===== src/rtl/program_loader.sv =====
// Boot loader: takes a length header and big-endian 32-bit words from a byte stream,
// writes them to instruction memory, then releases the cpu from reset.
module program_loader #(
  parameter int ADDR_WIDTH = 8,
  parameter int BASE_ADDR  = 0
) (
  input  logic                  clock,
  input  logic                  reset,
  input  logic                  load_start,
  input  logic                  in_valid,
  output logic                  in_ready,
  input  logic [7:0]            in_data,
  output logic                  imem_we,
  output logic [ADDR_WIDTH-1:0] imem_addr,
  output logic [31:0]           imem_wdata,
  output logic                  cpu_reset,
  output logic                  cpu_enable,
  output logic                  busy,
  output logic                  error,
  output logic [15:0]           words_loaded,
  output logic [2:0]            fsm_state
);

  // Stream handshake: a byte moves on a rising edge where in_valid and in_ready are both 1;
  // in_ready depends only on the current state and load_start, never on in_valid.

  typedef enum logic [2:0] {
    IDLE   = 3'd0,
    HDR_HI = 3'd1,
    HDR_LO = 3'd2,
    DATA   = 3'd3,
    WRITE  = 3'd4,
    RUN    = 3'd5,
    ERR    = 3'd6
  } state_t;

  localparam logic [16:0]           MAX_WORDS = 17'((1 << ADDR_WIDTH) - BASE_ADDR);
  localparam logic [ADDR_WIDTH-1:0] BASE      = ADDR_WIDTH'(BASE_ADDR);
  localparam logic [ADDR_WIDTH-1:0] ADDR_ONE  = ADDR_WIDTH'(1);

  state_t      state, state_next;
  logic [15:0] len;
  logic [1:0]  byte_cnt;
  logic [15:0] hdr_len;
  logic        accept;

  assign in_ready  = ((state == HDR_HI) || (state == HDR_LO) || (state == DATA)) && !load_start;
  assign accept    = in_valid && in_ready;
  assign hdr_len   = {len[15:8], in_data};
  assign fsm_state = state;

  always_ff @(posedge clock or negedge reset) begin
    if (!reset) state <= IDLE;
    else        state <= state_next;
  end

  always_comb begin
    state_next = state;
    unique case (state)
      IDLE:   state_next = IDLE;
      HDR_HI: if (accept) state_next = HDR_LO;
      HDR_LO: begin
        if (accept) begin
          if (hdr_len == 16'd0)                state_next = RUN;
          else if ({1'b0, hdr_len} > MAX_WORDS) state_next = ERR;
          else                                 state_next = DATA;
        end
      end
      DATA:   if (accept && (byte_cnt == 2'd3)) state_next = WRITE;
      WRITE:  state_next = ((words_loaded + 16'd1) == len) ? RUN : DATA;
      RUN:    state_next = RUN;
      ERR:    state_next = ERR;
      default: state_next = IDLE;
    endcase
    if (load_start) state_next = HDR_HI;
  end

  // Status outputs are registered from the next state so they change on the same edge as state.
  always_ff @(posedge clock or negedge reset) begin
    if (!reset) begin
      imem_we    <= 1'b0;
      cpu_reset  <= 1'b1;
      cpu_enable <= 1'b0;
      busy       <= 1'b0;
      error      <= 1'b0;
    end else begin
      imem_we    <= (state_next == WRITE);
      cpu_reset  <= (state_next != RUN);
      cpu_enable <= (state_next == RUN);
      busy       <= (state_next == HDR_HI) || (state_next == HDR_LO) ||
                    (state_next == DATA)   || (state_next == WRITE);
      error      <= (state_next == ERR);
    end
  end

  always_ff @(posedge clock or negedge reset) begin
    if (!reset) begin
      len          <= 16'd0;
      byte_cnt     <= 2'd0;
      imem_addr    <= BASE;
      imem_wdata   <= 32'd0;
      words_loaded <= 16'd0;
    end else if (load_start) begin
      len          <= 16'd0;
      byte_cnt     <= 2'd0;
      imem_addr    <= BASE;
      words_loaded <= 16'd0;
    end else begin
      if (accept && (state == HDR_HI)) len[15:8] <= in_data;
      if (accept && (state == HDR_LO)) len[7:0]  <= in_data;
      if (accept && (state == DATA)) begin
        imem_wdata <= {imem_wdata[23:0], in_data};
        byte_cnt   <= byte_cnt + 2'd1;
      end
      if (state == WRITE) begin
        imem_addr    <= imem_addr + ADDR_ONE;
        words_loaded <= words_loaded + 16'd1;
      end
    end
  end

endmodule


===== config.mk =====
export PLATFORM = ihp-sg13g2
export DESIGN_NAME = program_loader
export DESIGN_NICKNAME = d
export VERILOG_FILES = /design/src/rtl/program_loader.sv
export SDC_FILE = /design/constraint.sdc
export NUM_CORES = 1
export LEC_CHECK = 0
export ABC_AREA = 1
export BUFFER_PORTS_ARGS = -buffer_cell sg13g2_buf_4
export CAP_MARGIN = 20
export CELL_PAD_IN_SITES_DETAIL_PLACEMENT = 0
export CELL_PAD_IN_SITES_GLOBAL_PLACEMENT = 1
export CORE_ASPECT_RATIO = 2
export CORE_MARGIN = 18
export CORE_UTILIZATION = 44
export CTS_CLUSTER_DIAMETER = 30
export DETAILED_ROUTE_END_ITERATION = 8
export GPL_ROUTABILITY_DRIVEN = 1
export PLACE_DENSITY = 0.91
export SLEW_MARGIN = 40
export SYNTH_ARGS = -nofsm -noshare
export SYNTH_HDL_FRONTEND = slang
export SYNTH_SLANG_ARGS = --single-unit

===== constraint.sdc =====
create_clock -name clock -period 2 [get_ports clock]
set_input_delay 0.2 -clock clock [delete_from_list [all_inputs] [get_ports clock]]
set_output_delay 0.2 -clock clock [all_outputs]
set_load 0.005 [all_outputs]

===== ihp-sg13g2_excerpts/config.mk =====
# From ihp-sg13g2/config.mk (excerpt)
# A value set with ?= is a default, which the design's own settings replace.
export DONT_USE_CELLS += \
sg13g2_lgcp_1 \
sg13g2_sighold \
sg13g2_slgcp_1 \
sg13g2_dfrbp_2
export CORE_MARGIN ?= 17.5
export PLACE_DENSITY ?= 0.65
export MIN_ROUTING_LAYER    ?= Metal2
export MAX_ROUTING_LAYER    ?= Metal5

===== ihp-sg13g2_excerpts/tech.lef =====
# From ihp-sg13g2/lef/sg13g2_tech.lef (excerpt)
LAYER Metal2
  TYPE ROUTING ;
  DIRECTION VERTICAL ;
  PITCH 0.48 ;
  WIDTH 0.20 ;
END Metal2
LAYER Metal3
  TYPE ROUTING ;
  DIRECTION HORIZONTAL ;
  PITCH 0.42 ;
  WIDTH 0.20 ;
END Metal3
LAYER Metal4
  TYPE ROUTING ;
  DIRECTION VERTICAL ;
  PITCH 0.48 ;
  WIDTH 0.20 ;
END Metal4
LAYER Metal5
  TYPE ROUTING ;
  DIRECTION HORIZONTAL ;
  PITCH 0.42 ;
  WIDTH 0.20 ;
END Metal5
# From ihp-sg13g2/lef/sg13g2_stdcell.lef (excerpt)
SITE CoreSite
  CLASS CORE ;
  SIZE 0.48 BY 3.78 ;
END CoreSite

===== ihp-sg13g2_excerpts/setRC.tcl =====
# From ihp-sg13g2/setRC.tcl (excerpt)
# Resistance in kohm and capacitance in pF, per um of wire. Final timing uses extracted values instead.
set_layer_rc -layer Metal2 -resistance 2.53519E-03 -capacitance 1.69121E-04
set_layer_rc -layer Metal3 -resistance 1.54329E-03 -capacitance 1.82832E-04
set_layer_rc -layer Metal4 -resistance 6.31424E-04 -capacitance 1.66454E-04
set_layer_rc -layer Metal5 -resistance 6.84051E-04 -capacitance 8.57431E-05
set_wire_rc -signal -resistance 2.07259E-03 -capacitance 1.73072E-04
set_wire_rc -clock -resistance 2.48603E-03 -capacitance 1.44812E-04

===== ihp-sg13g2_excerpts/cells.lib =====
/* Excerpt of the cell library that the flow read, with its values unchanged. It holds, for a
   selection of cell families, the type with the most total area after synthesis (run 1). Some cells
   of the worst setup path after layout (run 1) are included. Some of that path's arcs have their
   delay table, with only the index points near the path's slews and loads. Where several tables fit
   an arc's edges, the slowest sets its delay; tables that set no delay on this path are left out.
   Everything else is left out. */
/* ihp-sg13g2/lib/sg13g2_stdcell_typ_1p20V_25C.lib */
library (sg13g2_stdcell_typ_1p20V_25C) {
  delay_model : table_lookup;
  capacitive_load_unit (1,pf);
  leakage_power_unit : "1pW";
  time_unit : "1ns";
  voltage_unit : "1V";
  nom_temperature : 25;
  nom_voltage : 1.2;
  operating_conditions (sg13g2_stdcell_typ_1p20V_25C) {
    process : 1;
    temperature : 25;
    voltage : 1.2;
  }
  lu_table_template (TIMING_DELAY_7x7ds1) {
    variable_1 : input_net_transition;
    variable_2 : total_output_net_capacitance;
  }
  cell (sg13g2_and3_1) {
    area : 12.7008;
    pin (X) {
      direction : "output";
      function : "(A*B*C)";
      timing () {
        related_pin : "B";
        timing_sense : positive_unate;
        timing_type : combinational;
        cell_rise (TIMING_DELAY_7x7ds1) {
          index_1 ("0.0186, 0.0966, 0.174");
          index_2 ("0.001, 0.0234, 0.039");
          values ( \
            "0.0991048, 0.174572, 0.218677", \
            "0.129781, 0.205969, 0.250111", \
            "0.152556, 0.230409, 0.27465" \
          );
        }
      }
    }
    pin (A) {
      direction : "input";
      capacitance : 0.00253572;
    }
    pin (B) {
      direction : "input";
      capacitance : 0.00251441;
    }
    pin (C) {
      direction : "input";
      capacitance : 0.00252248;
    }
  }
  cell (sg13g2_buf_1) {
    area : 7.2576;
    pin (X) {
      direction : "output";
      function : "A";
      timing () {
        related_pin : "A";
        timing_sense : positive_unate;
        timing_type : combinational;
        cell_rise (TIMING_DELAY_7x7ds1) {
          index_1 ("0.0186, 0.0966");
          index_2 ("0.001, 0.0234");
          values ( \
            "0.0497009, 0.115315", \
            "0.0829743, 0.149228" \
          );
        }
      }
    }
    pin (A) {
      direction : "input";
      capacitance : 0.00226339;
    }
  }
  cell (sg13g2_buf_4) {
    area : 14.5152;
    pin (X) {
      direction : "output";
      function : "A";
      timing () {
        related_pin : "A";
        timing_sense : positive_unate;
        timing_type : combinational;
        cell_fall (TIMING_DELAY_7x7ds1) {
          index_1 ("0.0186, 0.0966, 0.174");
          index_2 ("0.001, 0.0936, 0.156");
          values ( \
            "0.0624446, 0.126646, 0.162059", \
            "0.0998451, 0.165055, 0.200625", \
            "0.124525, 0.191821, 0.227359" \
          );
        }
      }
    }
    pin (A) {
      direction : "input";
      capacitance : 0.00370215;
    }
  }
  cell (sg13g2_dfrbpq_1) {
    area : 48.9888;
    cell_leakage_power : 510.516;
    pin (Q) {
      direction : "output";
      function : "IQ";
    }
    pin (CLK) {
      direction : "input";
      capacitance : 0.00276968;
    }
    pin (D) {
      direction : "input";
      capacitance : 0.00141962;
    }
    pin (RESET_B) {
      direction : "input";
      capacitance : 0.00508666;
    }
    ff (IQ,IQN) {
      clear : "RESET_B'";
      clocked_on : "CLK";
      next_state : "D";
    }
  }
  cell (sg13g2_dfrbpq_2) {
    area : 50.8032;
    pin (Q) {
      direction : "output";
      function : "IQ";
      timing () {
        related_pin : "CLK";
        timing_sense : non_unate;
        timing_type : rising_edge;
        cell_rise (TIMING_DELAY_7x7ds1) {
          index_1 ("0.0186, 0.0966");
          index_2 ("0.001, 0.0468, 0.078");
          values ( \
            "0.167479, 0.239245, 0.282804", \
            "0.205028, 0.276785, 0.320311" \
          );
        }
      }
    }
    pin (CLK) {
      direction : "input";
      capacitance : 0.00277906;
    }
    pin (D) {
      direction : "input";
      capacitance : 0.00142328;
    }
    pin (RESET_B) {
      direction : "input";
      capacitance : 0.00513072;
    }
    ff (IQ,IQN) {
      clear : "RESET_B'";
      clocked_on : "CLK";
      next_state : "D";
    }
  }
  cell (sg13g2_inv_1) {
    area : 5.4432;
    cell_leakage_power : 63.0032;
    pin (Y) {
      direction : "output";
      function : "!(A)";
    }
    pin (A) {
      direction : "input";
      capacitance : 0.00286745;
    }
  }
  cell (sg13g2_nand2_1) {
    area : 7.2576;
    cell_leakage_power : 81.2456;
    pin (Y) {
      direction : "output";
      function : "!(A*B)";
    }
    pin (A) {
      direction : "input";
      capacitance : 0.00288593;
    }
    pin (B) {
      direction : "input";
      capacitance : 0.00297812;
    }
  }
  cell (sg13g2_nand2_2) {
    area : 10.8864;
    pin (Y) {
      direction : "output";
      function : "!(A*B)";
      timing () {
        related_pin : "B";
        timing_sense : negative_unate;
        timing_type : combinational;
        cell_fall (TIMING_DELAY_7x7ds1) {
          index_1 ("0.0186, 0.0966, 0.174");
          index_2 ("0.001, 0.0468");
          values ( \
            "0.0335398, 0.133185", \
            "0.0573555, 0.170153", \
            "0.0707263, 0.201703" \
          );
        }
      }
    }
    pin (A) {
      direction : "input";
      capacitance : 0.00559162;
    }
    pin (B) {
      direction : "input";
      capacitance : 0.00571313;
    }
  }
  cell (sg13g2_nor3_2) {
    area : 16.3296;
    pin (Y) {
      direction : "output";
      function : "!(A+B+C)";
      timing () {
        related_pin : "C";
        timing_sense : negative_unate;
        timing_type : combinational;
        cell_rise (TIMING_DELAY_7x7ds1) {
          index_1 ("0.0186, 0.0966, 0.174");
          index_2 ("0.001, 0.0468, 0.078");
          values ( \
            "0.0462979, 0.253526, 0.390759", \
            "0.0695274, 0.282839, 0.420789", \
            "0.0837911, 0.313448, 0.451341" \
          );
        }
      }
    }
    pin (A) {
      direction : "input";
      capacitance : 0.00575969;
    }
    pin (B) {
      direction : "input";
      capacitance : 0.0057518;
    }
    pin (C) {
      direction : "input";
      capacitance : 0.00557185;
    }
  }
  cell (sg13g2_o21ai_1) {
    area : 9.072;
    cell_leakage_power : 126.64;
    pin (Y) {
      direction : "output";
      function : "!((A1+A2)*B1)";
    }
    pin (A1) {
      direction : "input";
      capacitance : 0.00337155;
    }
    pin (A2) {
      direction : "input";
      capacitance : 0.0033406;
    }
    pin (B1) {
      direction : "input";
      capacitance : 0.00320963;
    }
  }
  cell (sg13g2_xnor2_1) {
    area : 14.5152;
    pin (Y) {
      direction : "output";
      function : "!(A^B)";
      timing () {
        related_pin : "B";
        timing_sense : positive_unate;
        timing_type : combinational;
        when : "A";
        cell_rise (TIMING_DELAY_7x7ds1) {
          index_1 ("0.0186, 0.0966");
          index_2 ("0.001, 0.0234, 0.039");
          values ( \
            "0.0680719, 0.134896, 0.177704", \
            "0.100331, 0.168662, 0.211868" \
          );
        }
      }
    }
    pin (A) {
      direction : "input";
      capacitance : 0.00562179;
    }
    pin (B) {
      direction : "input";
      capacitance : 0.00508831;
    }
  }
}

Cells and area after synthesis (run 1), for the excerpt's cell types
{"lib_cell": "dfrbpq_1", "n": 82, "total_area_um2": 4017.1}
{"lib_cell": "nand2_1", "n": 83, "total_area_um2": 602.4}
{"lib_cell": "o21ai_1", "n": 42, "total_area_um2": 381.0}
{"lib_cell": "inv_1", "n": 56, "total_area_um2": 304.8}
{"lib_cell": "xnor2_1", "n": 14, "total_area_um2": 203.2}
{"lib_cell": "nor3_2", "n": 6, "total_area_um2": 98.0}
{"lib_cell": "buf_1", "n": 11, "total_area_um2": 79.8}
{"lib_cell": "nand2_2", "n": 4, "total_area_um2": 43.5}
{"lib_cell": "buf_4", "n": 1, "total_area_um2": 14.5}
{"lib_cell": "and3_1", "n": 1, "total_area_um2": 12.7}
{"lib_cell": "types not in the excerpt (14)", "n": 123, "total_area_um2": 1257.4}
{"lib_cell": "total", "n": 423, "total_area_um2": 7014.5}

Cell delays on the worst setup path of the routed design (run 1)
Loads are pin plus wire capacitance. Wire resistance can move a delay away from a plain table lookup.
{"block": "layout_path_start", "path_kind": "register -> register", "launch_clk_at_ns": 0.2963}
{"lib_cell": "dfrbpq_2", "pins": "CLK to Q", "edge_in_out": "rise to rise", "wire_delay_in_ns": 0.0000, "input_transition_ns": 0.0282, "fanout": 7, "load_cap_pF": 0.0319, "arc_delay_ns": 0.2202}
{"lib_cell": "nand2_2", "pins": "B to Y", "edge_in_out": "rise to fall", "wire_delay_in_ns": 0.0006, "input_transition_ns": 0.0756, "fanout": 3, "load_cap_pF": 0.0140, "arc_delay_ns": 0.0818}
{"lib_cell": "nor3_2", "pins": "C to Y", "edge_in_out": "fall to rise", "wire_delay_in_ns": 0.0002, "input_transition_ns": 0.0588, "fanout": 2, "load_cap_pF": 0.0130, "arc_delay_ns": 0.1135}
{"lib_cell": "nand4_1", "pins": "A to Y", "edge_in_out": "rise to fall", "wire_delay_in_ns": 0.0002, "input_transition_ns": 0.1172, "fanout": 2, "load_cap_pF": 0.0101, "arc_delay_ns": 0.1654}
{"lib_cell": "nor3_2", "pins": "C to Y", "edge_in_out": "fall to rise", "wire_delay_in_ns": 0.0001, "input_transition_ns": 0.1506, "fanout": 2, "load_cap_pF": 0.0101, "arc_delay_ns": 0.1240}
{"lib_cell": "nand4_1", "pins": "A to Y", "edge_in_out": "rise to fall", "wire_delay_in_ns": 0.0001, "input_transition_ns": 0.1133, "fanout": 1, "load_cap_pF": 0.0075, "arc_delay_ns": 0.1419}
{"lib_cell": "buf_4", "pins": "A to X", "edge_in_out": "fall to fall", "wire_delay_in_ns": 0.0001, "input_transition_ns": 0.1248, "fanout": 4, "load_cap_pF": 0.0233, "arc_delay_ns": 0.1245}
{"lib_cell": "nor2_1", "pins": "B to Y", "edge_in_out": "fall to rise", "wire_delay_in_ns": 0.0006, "input_transition_ns": 0.0350, "fanout": 1, "load_cap_pF": 0.0041, "arc_delay_ns": 0.0592}
{"lib_cell": "nand2_1", "pins": "A to Y", "edge_in_out": "rise to fall", "wire_delay_in_ns": 0.0000, "input_transition_ns": 0.0558, "fanout": 1, "load_cap_pF": 0.0034, "arc_delay_ns": 0.0522}
{"lib_cell": "nand2_1", "pins": "A to Y", "edge_in_out": "fall to rise", "wire_delay_in_ns": 0.0000, "input_transition_ns": 0.0380, "fanout": 2, "load_cap_pF": 0.0114, "arc_delay_ns": 0.0600}
{"lib_cell": "xnor2_1", "pins": "B to Y", "edge_in_out": "rise to rise", "wire_delay_in_ns": 0.0001, "input_transition_ns": 0.0609, "fanout": 1, "load_cap_pF": 0.0029, "arc_delay_ns": 0.0913}
{"lib_cell": "nor2b_1", "pins": "B_N to Y", "edge_in_out": "rise to rise", "wire_delay_in_ns": 0.0000, "input_transition_ns": 0.0624, "fanout": 2, "load_cap_pF": 0.0099, "arc_delay_ns": 0.1428}
{"lib_cell": "nand4_1", "pins": "B to Y", "edge_in_out": "rise to fall", "wire_delay_in_ns": 0.0001, "input_transition_ns": 0.1017, "fanout": 1, "load_cap_pF": 0.0075, "arc_delay_ns": 0.1516}
{"lib_cell": "nand2_1", "pins": "A to Y", "edge_in_out": "fall to rise", "wire_delay_in_ns": 0.0001, "input_transition_ns": 0.1204, "fanout": 2, "load_cap_pF": 0.0092, "arc_delay_ns": 0.0808}
{"lib_cell": "buf_1", "pins": "A to X", "edge_in_out": "rise to rise", "wire_delay_in_ns": 0.0000, "input_transition_ns": 0.0634, "fanout": 1, "load_cap_pF": 0.0049, "arc_delay_ns": 0.0803}
{"lib_cell": "and3_1", "pins": "B to X", "edge_in_out": "rise to rise", "wire_delay_in_ns": 0.0000, "input_transition_ns": 0.0309, "fanout": 1, "load_cap_pF": 0.0018, "arc_delay_ns": 0.1065}
{"block": "layout_capture", "t_arrival_ns": 2.0946, "t_required_ns": 2.1875, "setup_slack_ns": 0.0929}

==> results.json, run 1 <==
{
  "status": "finished with violations",
  "failing_checks": "max-fanout violations",
  "num-nets-final": 559,
  "total_of_hold_buffers_inserted_after_clock_tree_synthesis": 0,
  "timing.critical_path.from_type": "flip-flop",
  "timing_hold_violations_final": 0,
  "tritoncts.num_buffers": 17,
  "cap_viol_max_count": 0,
  "fraction_of_the_mapped_netlist_area_in_compound_gates_pct": 7.19,
  "yosys.area.top_type_share_pct": 57.3,
  "worstSkewPairLatency_ns": 0.30,
  "htree_num_levels": 4,
  "synth-warning-count": 1,
  "dieArea_mm2": 0.0269,
  "tritoncts_num_sinks": 82,
  "post_synth_mux_area_share_pct": 4.14,
  "post_route_metal2_wirelength_mm": 7.56,
  "final-setup-viol-count": 0,
  "timing.final.max_slew_violations": 0,
  "yosys.area_share.xor_xnor_pct": 3.10,
  "critical-path-slowest-cell": "sg13g2_dfrbpq_2",
  "cts.clk_slew.worst_paths_ns": 0.03,
  "starting_drc_count_in_detailed_routing": 117,
  "min-delay-start": "load_start",
  "n_antenna_cell": 0,
  "power_density_mw_per_mm2": 566,
  "dr.pass1.iters": 4,
  "coreArea_mm2": 0.0158,
  "detailed_place_hpwl_mm": 10.5,
  "dr_wl_metal4_um": 372,
  "required_ns": 2.19,
  "leakage_nw": 483,
  "detailroute.wirelength.metal3_mm": 5.64,
  "synth.ff_latch_count": 82,
  "synth.yosys.seq_area_share_pct": 57.3,
  "area.growth.synth_to_final_pct": 30.7,
  "grt_pass1_wl_mm": 21.0,
  "rsz0062_at_grt": "true",
  "grt_overflow_total": 0,
  "r2r_cells": 15,
  "worstSetupPathType": "flip-flop to flip-flop",
  "worst_hold_path.num_cells": 2,
  "syn-instance-count": 423,
  "via_count_of_the_first_global_routing_pass": 3254,
  "worst_r2r_endpoint": "error",
  "post_drt_via_cell_ratio": 5.64,
  "worst_path_fanout_max": 7,
  "maximum_clock_skew_at_final_layout_ns": 0.0133,
  "timing.critical_path.arrival_ns": 2.09,
  "slew-limit-headroom_pct": 90.7,
  "chipWidth_um": 125,
  "drtAntennaViolNets": 0,
  "drt_drc_violations_left": 0,
  "antenna_found_initial": 0,
  "drv_fanout": 1,
  "synthDistinctLibCells": 24,
  "pin_count_of_the_biggest_net_entering_global_routing": 17,
  "synth.largest_area_cell": "sg13g2_dfrbpq_1",
  "postSynthAreaPerCell_um2": 16.6,
  "post-route-min-period_ns": 1.91,
  "max_clock_freq_ghz": 0.524,
  "critical_path.cell_chain": "nand2_2 -> nor3_2 -> nand4_1 -> nor3_2 -> nand4_1 -> buf_4 -> nor2_1 -> nand2_1 -> nand2_1 -> xnor2_1 -> nor2b_1 -> nand4_1 -> nand2_1 -> buf_1 -> and3_1",
  "slew_of_the_pin_with_the_lowest_slew_margin_ns": 0.233,
  "clk_path_buf_depth": 2,
  "io_buffers": 76,
  "vdd_drop_max_mv": 4.40,
  "slowest_cell_delay_on_critical_path_ns": 0.22,
  "regToRegSetupSlack_ns": 0.09,
  "initial_utilization_pct": 44.5,
  "mappedNetlistNets": 435,
  "num-fill-cells": 835,
  "synth.area.top_cells": "sg13g2_dfrbpq_1, sg13g2_nand2_1, sg13g2_o21ai_1",
  "r2r-start": "words_loaded[1]",
  "floorplan.die.height_um": 215,
  "row_count": 47,
  "global_route_usage_over_all_layers_pct": 7.19,
  "place_area_mm2": 0.00826,
  "synthSimpleGateAreaFrac_pct": 22.2,
  "synth_area_mm2": 0.00701,
  "io_pins": 77,
  "post-route-period-util_pct": 95.4,
  "detail_route.wl_per_cell_um": 24.3,
  "place_congestion": 0.487,
  "critPathCaptureType": "flip-flop",
  "stdcell_area_mm2": 0.00916,
  "drt-total-wl_mm": 13.6,
  "final_layout_size_suffix_gt1_share_pct": 20.9,
  "whs_endpoint": "byte_cnt[1]",
  "synth_comb_area_leader": "simple AND/OR/NAND/NOR gates",
  "tritoncts": "done",
  "nWellTaps": 0,
  "totalNegativeSetupSlack_ns": 0,
  "holdCritPathClass": "input pin to flip-flop",
  "routed-via-count": 3155,
  "clk_root_buffer_cell": "sg13g2_buf_8"
}
==> cell usage after synthesis <==
library cell,number
sg13g2_and3_1,1
sg13g2_inv_2,1
sg13g2_nand4_1,8
sg13g2_nand2_2,4
sg13g2_nor3_2,6
sg13g2_nor2b_1,4
sg13g2_nor4_1,3
sg13g2_nor3_1,13
sg13g2_buf_8,1
sg13g2_nand3_1,32
sg13g2_nand2_1,83
sg13g2_a221oi_1,1
sg13g2_a21oi_1,12
sg13g2_buf_1,11
sg13g2_and2_1,2
sg13g2_xor2_1,1
sg13g2_nand2b_1,3
sg13g2_o21ai_1,42
sg13g2_xnor2_1,14
sg13g2_dfrbpq_1,82
sg13g2_nor2_1,26
sg13g2_mux2_1,16
sg13g2_buf_4,1
sg13g2_inv_1,56
==> flip-flops by register name, indices dropped and copies added, names as in the netlist <==
signal        count
byte_cnt          2
imem_addr         8
busy              1
cpu_reset         1
cpu_enable        1
words_loaded     16
error             1
imem_we           1
len              16
imem_wdata       32
fsm_state         3
==> layout by cell type (no fill, tap or decap) <==
| master | netlist | layout |
|---|---|---|
| sg13g2_nand2_1 | 83 | 82 |
| sg13g2_dfrbpq_1 | 82 | 78 |
| sg13g2_buf_4 | 1 | 77 |
| sg13g2_inv_1 | 56 | 69 |
| sg13g2_o21ai_1 | 42 | 42 |
| sg13g2_buf_1 | 11 | 37 |
| sg13g2_nand3_1 | 32 | 32 |
| sg13g2_nor2_1 | 26 | 24 |
| sg13g2_mux2_1 | 16 | 16 |
| sg13g2_buf_16 | 0 | 16 |
| sg13g2_xnor2_1 | 14 | 14 |
| sg13g2_nor3_1 | 13 | 13 |
| sg13g2_a21oi_1 | 12 | 12 |
| sg13g2_nand4_1 | 8 | 8 |
| sg13g2_nor3_2 | 6 | 6 |
| sg13g2_nand2_2 | 4 | 5 |
| sg13g2_nor2b_1 | 4 | 4 |
| sg13g2_buf_2 | 0 | 4 |
| sg13g2_dfrbpq_2 | 0 | 4 |
| sg13g2_nand2b_1 | 3 | 3 |
| sg13g2_nor4_1 | 3 | 3 |
| sg13g2_inv_2 | 1 | 2 |
| sg13g2_nor2_2 | 0 | 2 |
| sg13g2_and2_1 | 2 | 2 |
| sg13g2_xor2_1 | 1 | 1 |
| sg13g2_a221oi_1 | 1 | 1 |
| sg13g2_and3_1 | 1 | 1 |
| sg13g2_buf_8 | 1 | 1 |
==> power by group <==
part / switching, mW / internal, mW
registers: 0.138 / 2.62
logic: 0.273 / 0.403
clock network: 0.538 / 1.22
==> how the worst max path moves through the flow <==
| stage | startpoint | to | slack, ns | depth (start not counted) |
|---|---|---|---|---|
| after floorplan | words_loaded[0] | busy | 0.29 | 15 |
| after global placement | words_loaded[1] | cpu_enable | 0.11 | 15 |
| after detailed placement | words_loaded[1] | cpu_reset | 0.07 | 14 |
| after CTS | words_loaded[0] | cpu_reset | 0.01 | 12 |
| after global routing | words_loaded[1] | cpu_reset | -0.13 | 15 |
| final | words_loaded[1] | error | 0.09 | 15 |
==> critical path, delay by kind of cell, from the launching register on <==
kind / cells / cell delay [ns]
simple gates: 12 / 1.27
flops: 1 / 0.22
buf+inv: 2 / 0.20
xor+xnor: 1 / 0.09
==> metal layers <==
layer   global-route usage [%]  share of wire (%)
Metal2                    19.4                 56
Metal3                    10.5                 42
Metal4                       0                2.7
Metal5                       0                  0
==> repair_timing <==
action / 4_1_cts / 5_1_grt
endpoints found under the hold margin: 0 / 0
resized for setup: 0 / 10
setup buffers: 0 / 6
setup endpoints to repair: 0 / 6
==> stage by stage <==
step                util (%)  std cells  hold WS, ns  power, mW  setup WS, ns
floorplan                  -        423        0.265       2.97         0.289
global placement        52.4        522        0.279       3.43         0.105
detailed placement      52.4        522        0.278       3.45        0.0735
CTS                     57.6        553       0.0701       5.23       0.00963
global route            58.1        559       0.0627       5.37        -0.133
finish                  58.1        559       0.0742       5.19        0.0929
==> cell type report <==
type                    count  area, µm²  share of cell area [%]
flip-flops and latches     82       4020                    43.9
repair buffers            118       1420                    15.5
multi-input cells         271       2580                    28.1
clock inverters            14       76.2                   0.832
inverters                  57        314                    3.43
clock buffers              17        749                    8.18
==> cell families after synthesis <==
family	after synthesis
simple gates	185
flops	82
buf+inv	70
compound gates	55
mux	16
xor+xnor	15
(Power assumes the default switching activity.)
==> inputs of run 2 (changes only) <==
--- a/config.mk
+++ b/config.mk
@@ -10,7 +10,7 @@
 export CAP_MARGIN = 20
-export CELL_PAD_IN_SITES_DETAIL_PLACEMENT = 0
-export CELL_PAD_IN_SITES_GLOBAL_PLACEMENT = 1
+export CELL_PAD_IN_SITES_DETAIL_PLACEMENT = 1
+export CELL_PAD_IN_SITES_GLOBAL_PLACEMENT = 2
 export CORE_ASPECT_RATIO = 2
 export CORE_MARGIN = 18
-export CORE_UTILIZATION = 44
+export CORE_UTILIZATION = 37
 export CTS_CLUSTER_DIAMETER = 30
@@ -18,3 +18,3 @@
 export GPL_ROUTABILITY_DRIVEN = 1
-export PLACE_DENSITY = 0.91
+export PLACE_DENSITY = 0.92
 export SLEW_MARGIN = 40
--- a/constraint.sdc
+++ b/constraint.sdc
@@ -3,2 +3,2 @@
 set_output_delay 0.2 -clock clock [all_outputs]
-set_load 0.005 [all_outputs]
+set_load 0.01 [all_outputs]
==> run 2 against run 1 <==
Effect of this change: the flow finishes with violations (max-fanout violations, negative setup slack); clock skew is 0.0064 ns lower; global-route usage about the same; cell area is 0.71% higher; clock power about the same; register-to-register slack lost 0.10 ns; sequential share of layout area down 0.33 points; critical path type unchanged.
==> results.json, run 2 (synthesized netlist as in run 1, its figures left out) <==
{
  "grt_overflow_total": 0,
  "place_congestion": 0.490,
  "timing.final.max_slew_violations": 0,
  "min-delay-start": "load_start",
  "post_drt_via_cell_ratio": 5.86,
  "num-fill-cells": 1281,
  "n_antenna_cell": 0,
  "detailed_place_hpwl_mm": 12.5,
  "area.growth.synth_to_final_pct": 31.6,
  "global_route_usage_over_all_layers_pct": 7.20,
  "r2r-start": "words_loaded[0]",
  "clk_path_buf_depth": 2,
  "required_ns": 2.18,
  "failing_checks": "max-fanout violations, negative setup slack",
  "totalNegativeSetupSlack_ns": -0.00857,
  "num-nets-final": 567,
  "antenna_found_initial": 0,
  "timing.critical_path.from_type": "flip-flop",
  "floorplan.die.height_um": 231,
  "rsz0062_at_grt": "true",
  "post-route-period-util_pct": 100,
  "max_clock_freq_ghz": 0.498,
  "via_count_of_the_first_global_routing_pass": 3382,
  "tritoncts_num_sinks": 82,
  "post-place-ws_ns": 0.0534,
  "starting_drc_count_in_detailed_routing": 150,
  "slew-limit-headroom_pct": 90.5,
  "pin_count_of_the_biggest_net_entering_global_routing": 17,
  "maximum_clock_skew_at_final_layout_ns": 0.00698,
  "timing.critical_path.arrival_ns": 2.19,
  "total_of_hold_buffers_inserted_after_clock_tree_synthesis": 0,
  "dr.pass1.iters": 4,
  "worst-path-buf-inv": 4,
  "power_density_mw_per_mm2": 569,
  "most_common_cell_after_layout_fill_and_taps_aside": "sg13g2_dfrbpq_1",
  "tritoncts.num_buffers": 17,
  "cap_viol_max_count": 0,
  "post-route-min-period_ns": 2.01,
  "grt_pass1_wl_mm": 24.2,
  "io_pins": 77,
  "drt_drc_violations_left": 0,
  "regToRegSetupSlack_ns": -0.007,
  "row_count": 51,
  "dieArea_mm2": 0.0308,
  "coreArea_mm2": 0.0187,
  "reg_top3": "imem_wdata: 32 flops, len: 16 flops, words_loaded: 16 flops",
  "clk_root_buffer_cell": "sg13g2_buf_8",
  "detail_route.wl_per_cell_um": 27.7,
  "holdCritPathClass": "input pin to flip-flop",
  "slew_of_the_pin_with_the_lowest_slew_margin_ns": 0.239,
  "tritoncts": "done",
  "critPathCaptureType": "flip-flop",
  "critical-path-slowest-cell": "sg13g2_dfrbpq_1",
  "initial_utilization_pct": 37.5,
  "r2r_cells": 15,
  "worst_hold_path.num_cells": 2,
  "largest_register_ffs": 32,
  "final-setup-viol-count": 2,
  "leakage_nw": 598,
  "cts.clk_slew.worst_paths_ns": 0.03,
  "worst_r2r_endpoint": "fsm_state[2]",
  "worst_path_fanout_max": 4,
  "chipWidth_um": 133,
  "commonest_non_fill_non_tap_cells_in_the_layout": "sg13g2_dfrbpq_1, sg13g2_nand2_1, sg13g2_buf_4",
  "drv_fanout": 1,
  "whs_endpoint": "byte_cnt[1]",
  "final_util_pct": 49.4,
  "drtAntennaViolNets": 0,
  "critical_path.cell_chain": "nand2_2 -> nor3_2 -> nand4_1 -> buf_2 -> nor3_2 -> nand4_1 -> buf_2 -> nor3_2 -> xnor2_1 -> xnor2_1 -> nand4_1 -> nand2_1 -> nand2_2 -> buf_1 -> inv_1",
  "routed-via-count": 3325,
  "slowest_cell_delay_on_critical_path_ns": 0.21,
  "status": "finished with violations",
  "io_buffers": 76,
  "vdd_drop_max_mv": 3.67,
  "drt-total-wl_mm": 15.7,
  "htree_num_levels": 4,
  "final_layout_size_suffix_gt1_share_pct": 21.0,
  "timing_hold_violations_final": 0,
  "largest-register": "imem_wdata",
  "worstSkewPairLatency_ns": 0.30,
  "worstSetupPathType": "flip-flop to flip-flop",
  "final.setup.worst_slack_ns": -0.00662,
  "nWellTaps": 0,
  "critPathTopFamily": "simple AND/OR/NAND/NOR gates"
}
## run 2: cell count changes in the layout (fill, tap and decap cells not counted), moves of 2 or more
| cell | previous run | this run |
|---|---|---|
| sg13g2_nand2_2 | 5 | 9 |
| sg13g2_buf_1 | 37 | 45 |
| sg13g2_nand2_1 | 82 | 78 |
| sg13g2_nor2_1 | 24 | 26 |
| sg13g2_nor2_2 | 2 | 0 |
## run 2: through the flow
stage / cells / hold WS [ns] / power (mW) / instance area, µm²
5_1_grt: 567 / 0.0365 / 5.45 / 9230
3_5_place_dp: 527 / 0.286 / 3.53 / 8310
4_1_cts: 559 / 0.0497 / 5.30 / 9140
6_report: 567 / 0.0653 / 5.25 / 9230
3_3_place_gp: 527 / 0.281 / 3.50 / 8310
2_1_floorplan: 423 / 0.265 / 3.02 / 7010
## run 2: layer usage
layer   track usage [%]  wire length, µm  up-vias
Metal5                0                0        -
Metal2             21.1             9430     1521
Metal3             8.82             5580       84
Metal4            0.312              713        0
Metal1                -                -     1720
## run 2: power breakdown
part | switching (mW) | total (mW) | internal, mW
logic | 0.322 | 0.726 | 0.405
registers | 0.144 | 2.77 | 2.62
clock network | 0.538 | 1.76 | 1.22
total | 1.00 | 5.25 | 4.24
## run 2: repair_timing
item                                    CTS  global route
endpoints found under the setup margin    1             6
gates resized for setup                   0            11
hold endpoints to repair                  0             0
setup buffers                             1             8
pin swaps                                 0            11
## run 2: worst reg2reg max path, stage delays in order, from the launching register on
cell	delay [ns]
sg13g2_dfrbpq_1	0.21
sg13g2_nand2_2	0.07
sg13g2_nor3_2	0.12
sg13g2_nand4_1	0.13
sg13g2_buf_2	0.13
sg13g2_nor3_2	0.14
sg13g2_nand4_1	0.12
sg13g2_buf_2	0.12
sg13g2_nor3_2	0.15
sg13g2_xnor2_1	0.16
sg13g2_xnor2_1	0.14
sg13g2_nand4_1	0.12
sg13g2_nand2_1	0.07
sg13g2_nand2_2	0.09
sg13g2_buf_1	0.10
sg13g2_inv_1	0.03
## run 2: cell type report
class | count | area, µm² | area share, %
Multi-Input combinational cell | 271 | 2590 | 28.0
Inverter | 57 | 316 | 3.42
Timing Repair Buffer | 126 | 1480 | 16.0
Sequential cell | 82 | 4020 | 43.6
Clock buffer | 17 | 749 | 8.12
Clock inverter | 14 | 76.2 | 0.826
## run 2: worst max path at each step
stage	slack, ns	to	start	cells after the start
6_report	-0.007	fsm_state[2]	words_loaded[0]	15
5_1_grt	-0.18	fsm_state[2]	words_loaded[1]	20
4_1_cts	0.001	busy	words_loaded[1]	20
3_5_place_dp	0.05	cpu_enable	words_loaded[1]	19
3_3_place_gp	0.09	cpu_enable	words_loaded[3]	13
2_1_floorplan	0.26	busy	words_loaded[0]	15
==> inputs of run 3 (changes only) <==
Settings changed: PLACE_DENSITY 0.92 to 0.85.
==> run 3 against run 2 <==
Effect of this change: the flow finishes with violations (max-fanout violations); critical path depth down 1; global-route usage up 0.11 points; worst hold slack better by 0.011 ns; sequential share of layout area down 0.62 points; critical path type unchanged; highest routed layer unchanged.
==> results.json, run 3 (synthesized netlist as in run 1, its figures left out) <==
{
  "status": "finished with violations",
  "failing_checks": "max-fanout violations",
  "htree_num_levels": 4,
  "r2r_cells": 14,
  "drv_fanout": 1,
  "post_drt_via_cell_ratio": 5.70,
  "rsz0062_at_grt": "true",
  "critical-path-slowest-cell": "sg13g2_dfrbpq_2",
  "worst-path-buf-inv": 2,
  "required_ns": 2.16,
  "dieArea_mm2": 0.0308,
  "totalNegativeSetupSlack_ns": 0,
  "worst_hold_path.num_cells": 2,
  "routed-via-count": 3323,
  "reg_top3": "imem_wdata: 32 flops, len: 16 flops, words_loaded: 16 flops",
  "tritoncts_num_sinks": 82,
  "row_count": 51,
  "clk_path_buf_depth": 2,
  "nWellTaps": 0,
  "io_buffers": 76,
  "post-place-ws_ns": 0.0247,
  "holdCritPathClass": "input pin to flip-flop",
  "final.setup.worst_slack_ns": 0.0177,
  "critical_path.cell_chain": "nand2_2 -> nor3_2 -> nand4_1 -> buf_2 -> nor3_2 -> nand4_1 -> buf_2 -> nor3_2 -> xnor2_1 -> xnor2_1 -> nand4_1 -> nand2_1 -> nand2_2 -> nor3_2",
  "timing.critical_path.arrival_ns": 2.14,
  "timing.critical_path.from_type": "flip-flop",
  "cap_viol_max_count": 0,
  "detailed_place_hpwl_mm": 12.7,
  "worstSetupPathType": "flip-flop to flip-flop",
  "timing_hold_violations_final": 0,
  "finalNonFillerCells": 583,
  "worst_path_fanout_max": 3,
  "timing.critical_path.mode_cell": "sg13g2_nor3_2",
  "commonest_non_fill_non_tap_cells_in_the_layout": "sg13g2_nand2_1, sg13g2_dfrbpq_1, sg13g2_buf_4",
  "tritoncts": "done",
  "max_clock_freq_ghz": 0.504,
  "num-nets-final": 583,
  "final_layout_size_suffix_gt1_share_pct": 20.9,
  "grt_pass1_wl_mm": 24.5,
  "critPathCaptureType": "flip-flop",
  "n_antenna_cell": 0,
  "worstSkewPairLatency_ns": 0.30,
  "critPathTopFamily": "simple AND/OR/NAND/NOR gates",
  "dr.pass1.iters": 4,
  "grt_overflow_total": 0,
  "chipWidth_um": 133,
  "io_pins": 77,
  "detail_route.wl_per_cell_um": 27.6,
  "slowest_cell_delay_on_critical_path_ns": 0.21,
  "vdd_drop_max_mv": 4.49,
  "clk_root_buffer_cell": "sg13g2_buf_8",
  "maximum_clock_skew_at_final_layout_ns": 0.00492,
  "leakage_nw": 593,
  "slew-limit-headroom_pct": 86.3,
  "drt_drc_violations_left": 0,
  "initial_utilization_pct": 37.5,
  "drt-total-wl_mm": 16.1,
  "drtAntennaViolNets": 0,
  "timing.final.max_slew_violations": 0,
  "tritoncts.num_buffers": 17,
  "coreArea_mm2": 0.0187,
  "area.growth.synth_to_final_pct": 33.5,
  "largest_register_ffs": 32,
  "worstSetupPathDepth": 14,
  "pin_count_of_the_biggest_net_entering_global_routing": 17,
  "place_congestion": 0.499,
  "slew_of_the_pin_with_the_lowest_slew_margin_ns": 0.343,
  "starting_drc_count_in_detailed_routing": 181,
  "dp_cells": 530,
  "final_hold_slack_ns": 0.0768,
  "post-route-min-period_ns": 1.98,
  "post-route-period-util_pct": 99.1,
  "antenna_found_initial": 0,
  "total_of_hold_buffers_inserted_after_clock_tree_synthesis": 0,
  "global_route_usage_over_all_layers_pct": 7.31,
  "power_density_mw_per_mm2": 564,
  "via_count_of_the_first_global_routing_pass": 3457,
  "final-setup-viol-count": 0,
  "largest-register": "imem_wdata",
  "floorplan.die.height_um": 231,
  "cts.clk_slew.worst_paths_ns": 0.03
}
==> run 3: worst reg2reg max path, delay by kind of cell (launching register included) <==
family | cells | stage delay, ns
simple gates | 10 | 1.08
buf+inv | 2 | 0.22
flops | 1 | 0.21
xor+xnor | 2 | 0.32
==> run 3: layer usage <==
metal / routed length, µm / global-route usage (%) / share of wire [%]
Metal3: 5820 / 9.20 / 36
Metal2: 10000 / 21.3 / 62
Metal5: 0 / 0 / 0
Metal4: 287 / 0.149 / 1.8
==> run 3: final timing paths <==
path,slack (ns),startpoint,end
worst max-delay path,0.02,words_loaded[1],cpu_reset
worst min-delay path,0.08,load_start,byte_cnt[1]
worst max register to register,0.02,words_loaded[1],cpu_reset
worst min register to register,0.29,byte_cnt[1],byte_cnt[1]
max in group asynchronous,1.23,reset,imem_wdata[26]
min in group asynchronous,0.11,reset,cpu_enable
==> run 3: cell type report <==
| class | instances | area (µm²) |
|---|---|---|
| fill | 1273 | 9330 |
| clock buffer | 17 | 749 |
| clock inverter | 14 | 76.2 |
| timing repair buffer | 142 | 1610 |
| sequential | 82 | 4020 |
| inverter | 57 | 314 |
| multi-input combinational | 271 | 2590 |
==> run 3: per-stage QoR <==
stage          power (mW)  area (µm²)  utilization (%)
2_1_floorplan        3.02        7010                -
4_1_cts              5.33        9150             49.0
6_report             5.28        9360             50.1
5_1_grt              5.48        9360             50.1
3_3_place_gp         3.50        8320             44.5
3_5_place_dp         3.53        8320             44.5
==> run 3: power breakdown <==
part / switching (mW) / total [mW] / internal [mW]
combinational: 0.329 / 0.735 / 0.406
clock: 0.562 / 1.78 / 1.22
sequential: 0.145 / 2.77 / 2.62
==> run 3: timing repair <==
| action | in CTS | in global routing |
|---|---|---|
| setup buffers | 1 | 22 |
| gates cloned | 0 | 0 |
| pin swaps | 1 | 20 |
| resized for setup | 0 | 16 |
| endpoints found under the setup margin | 1 | 6 |
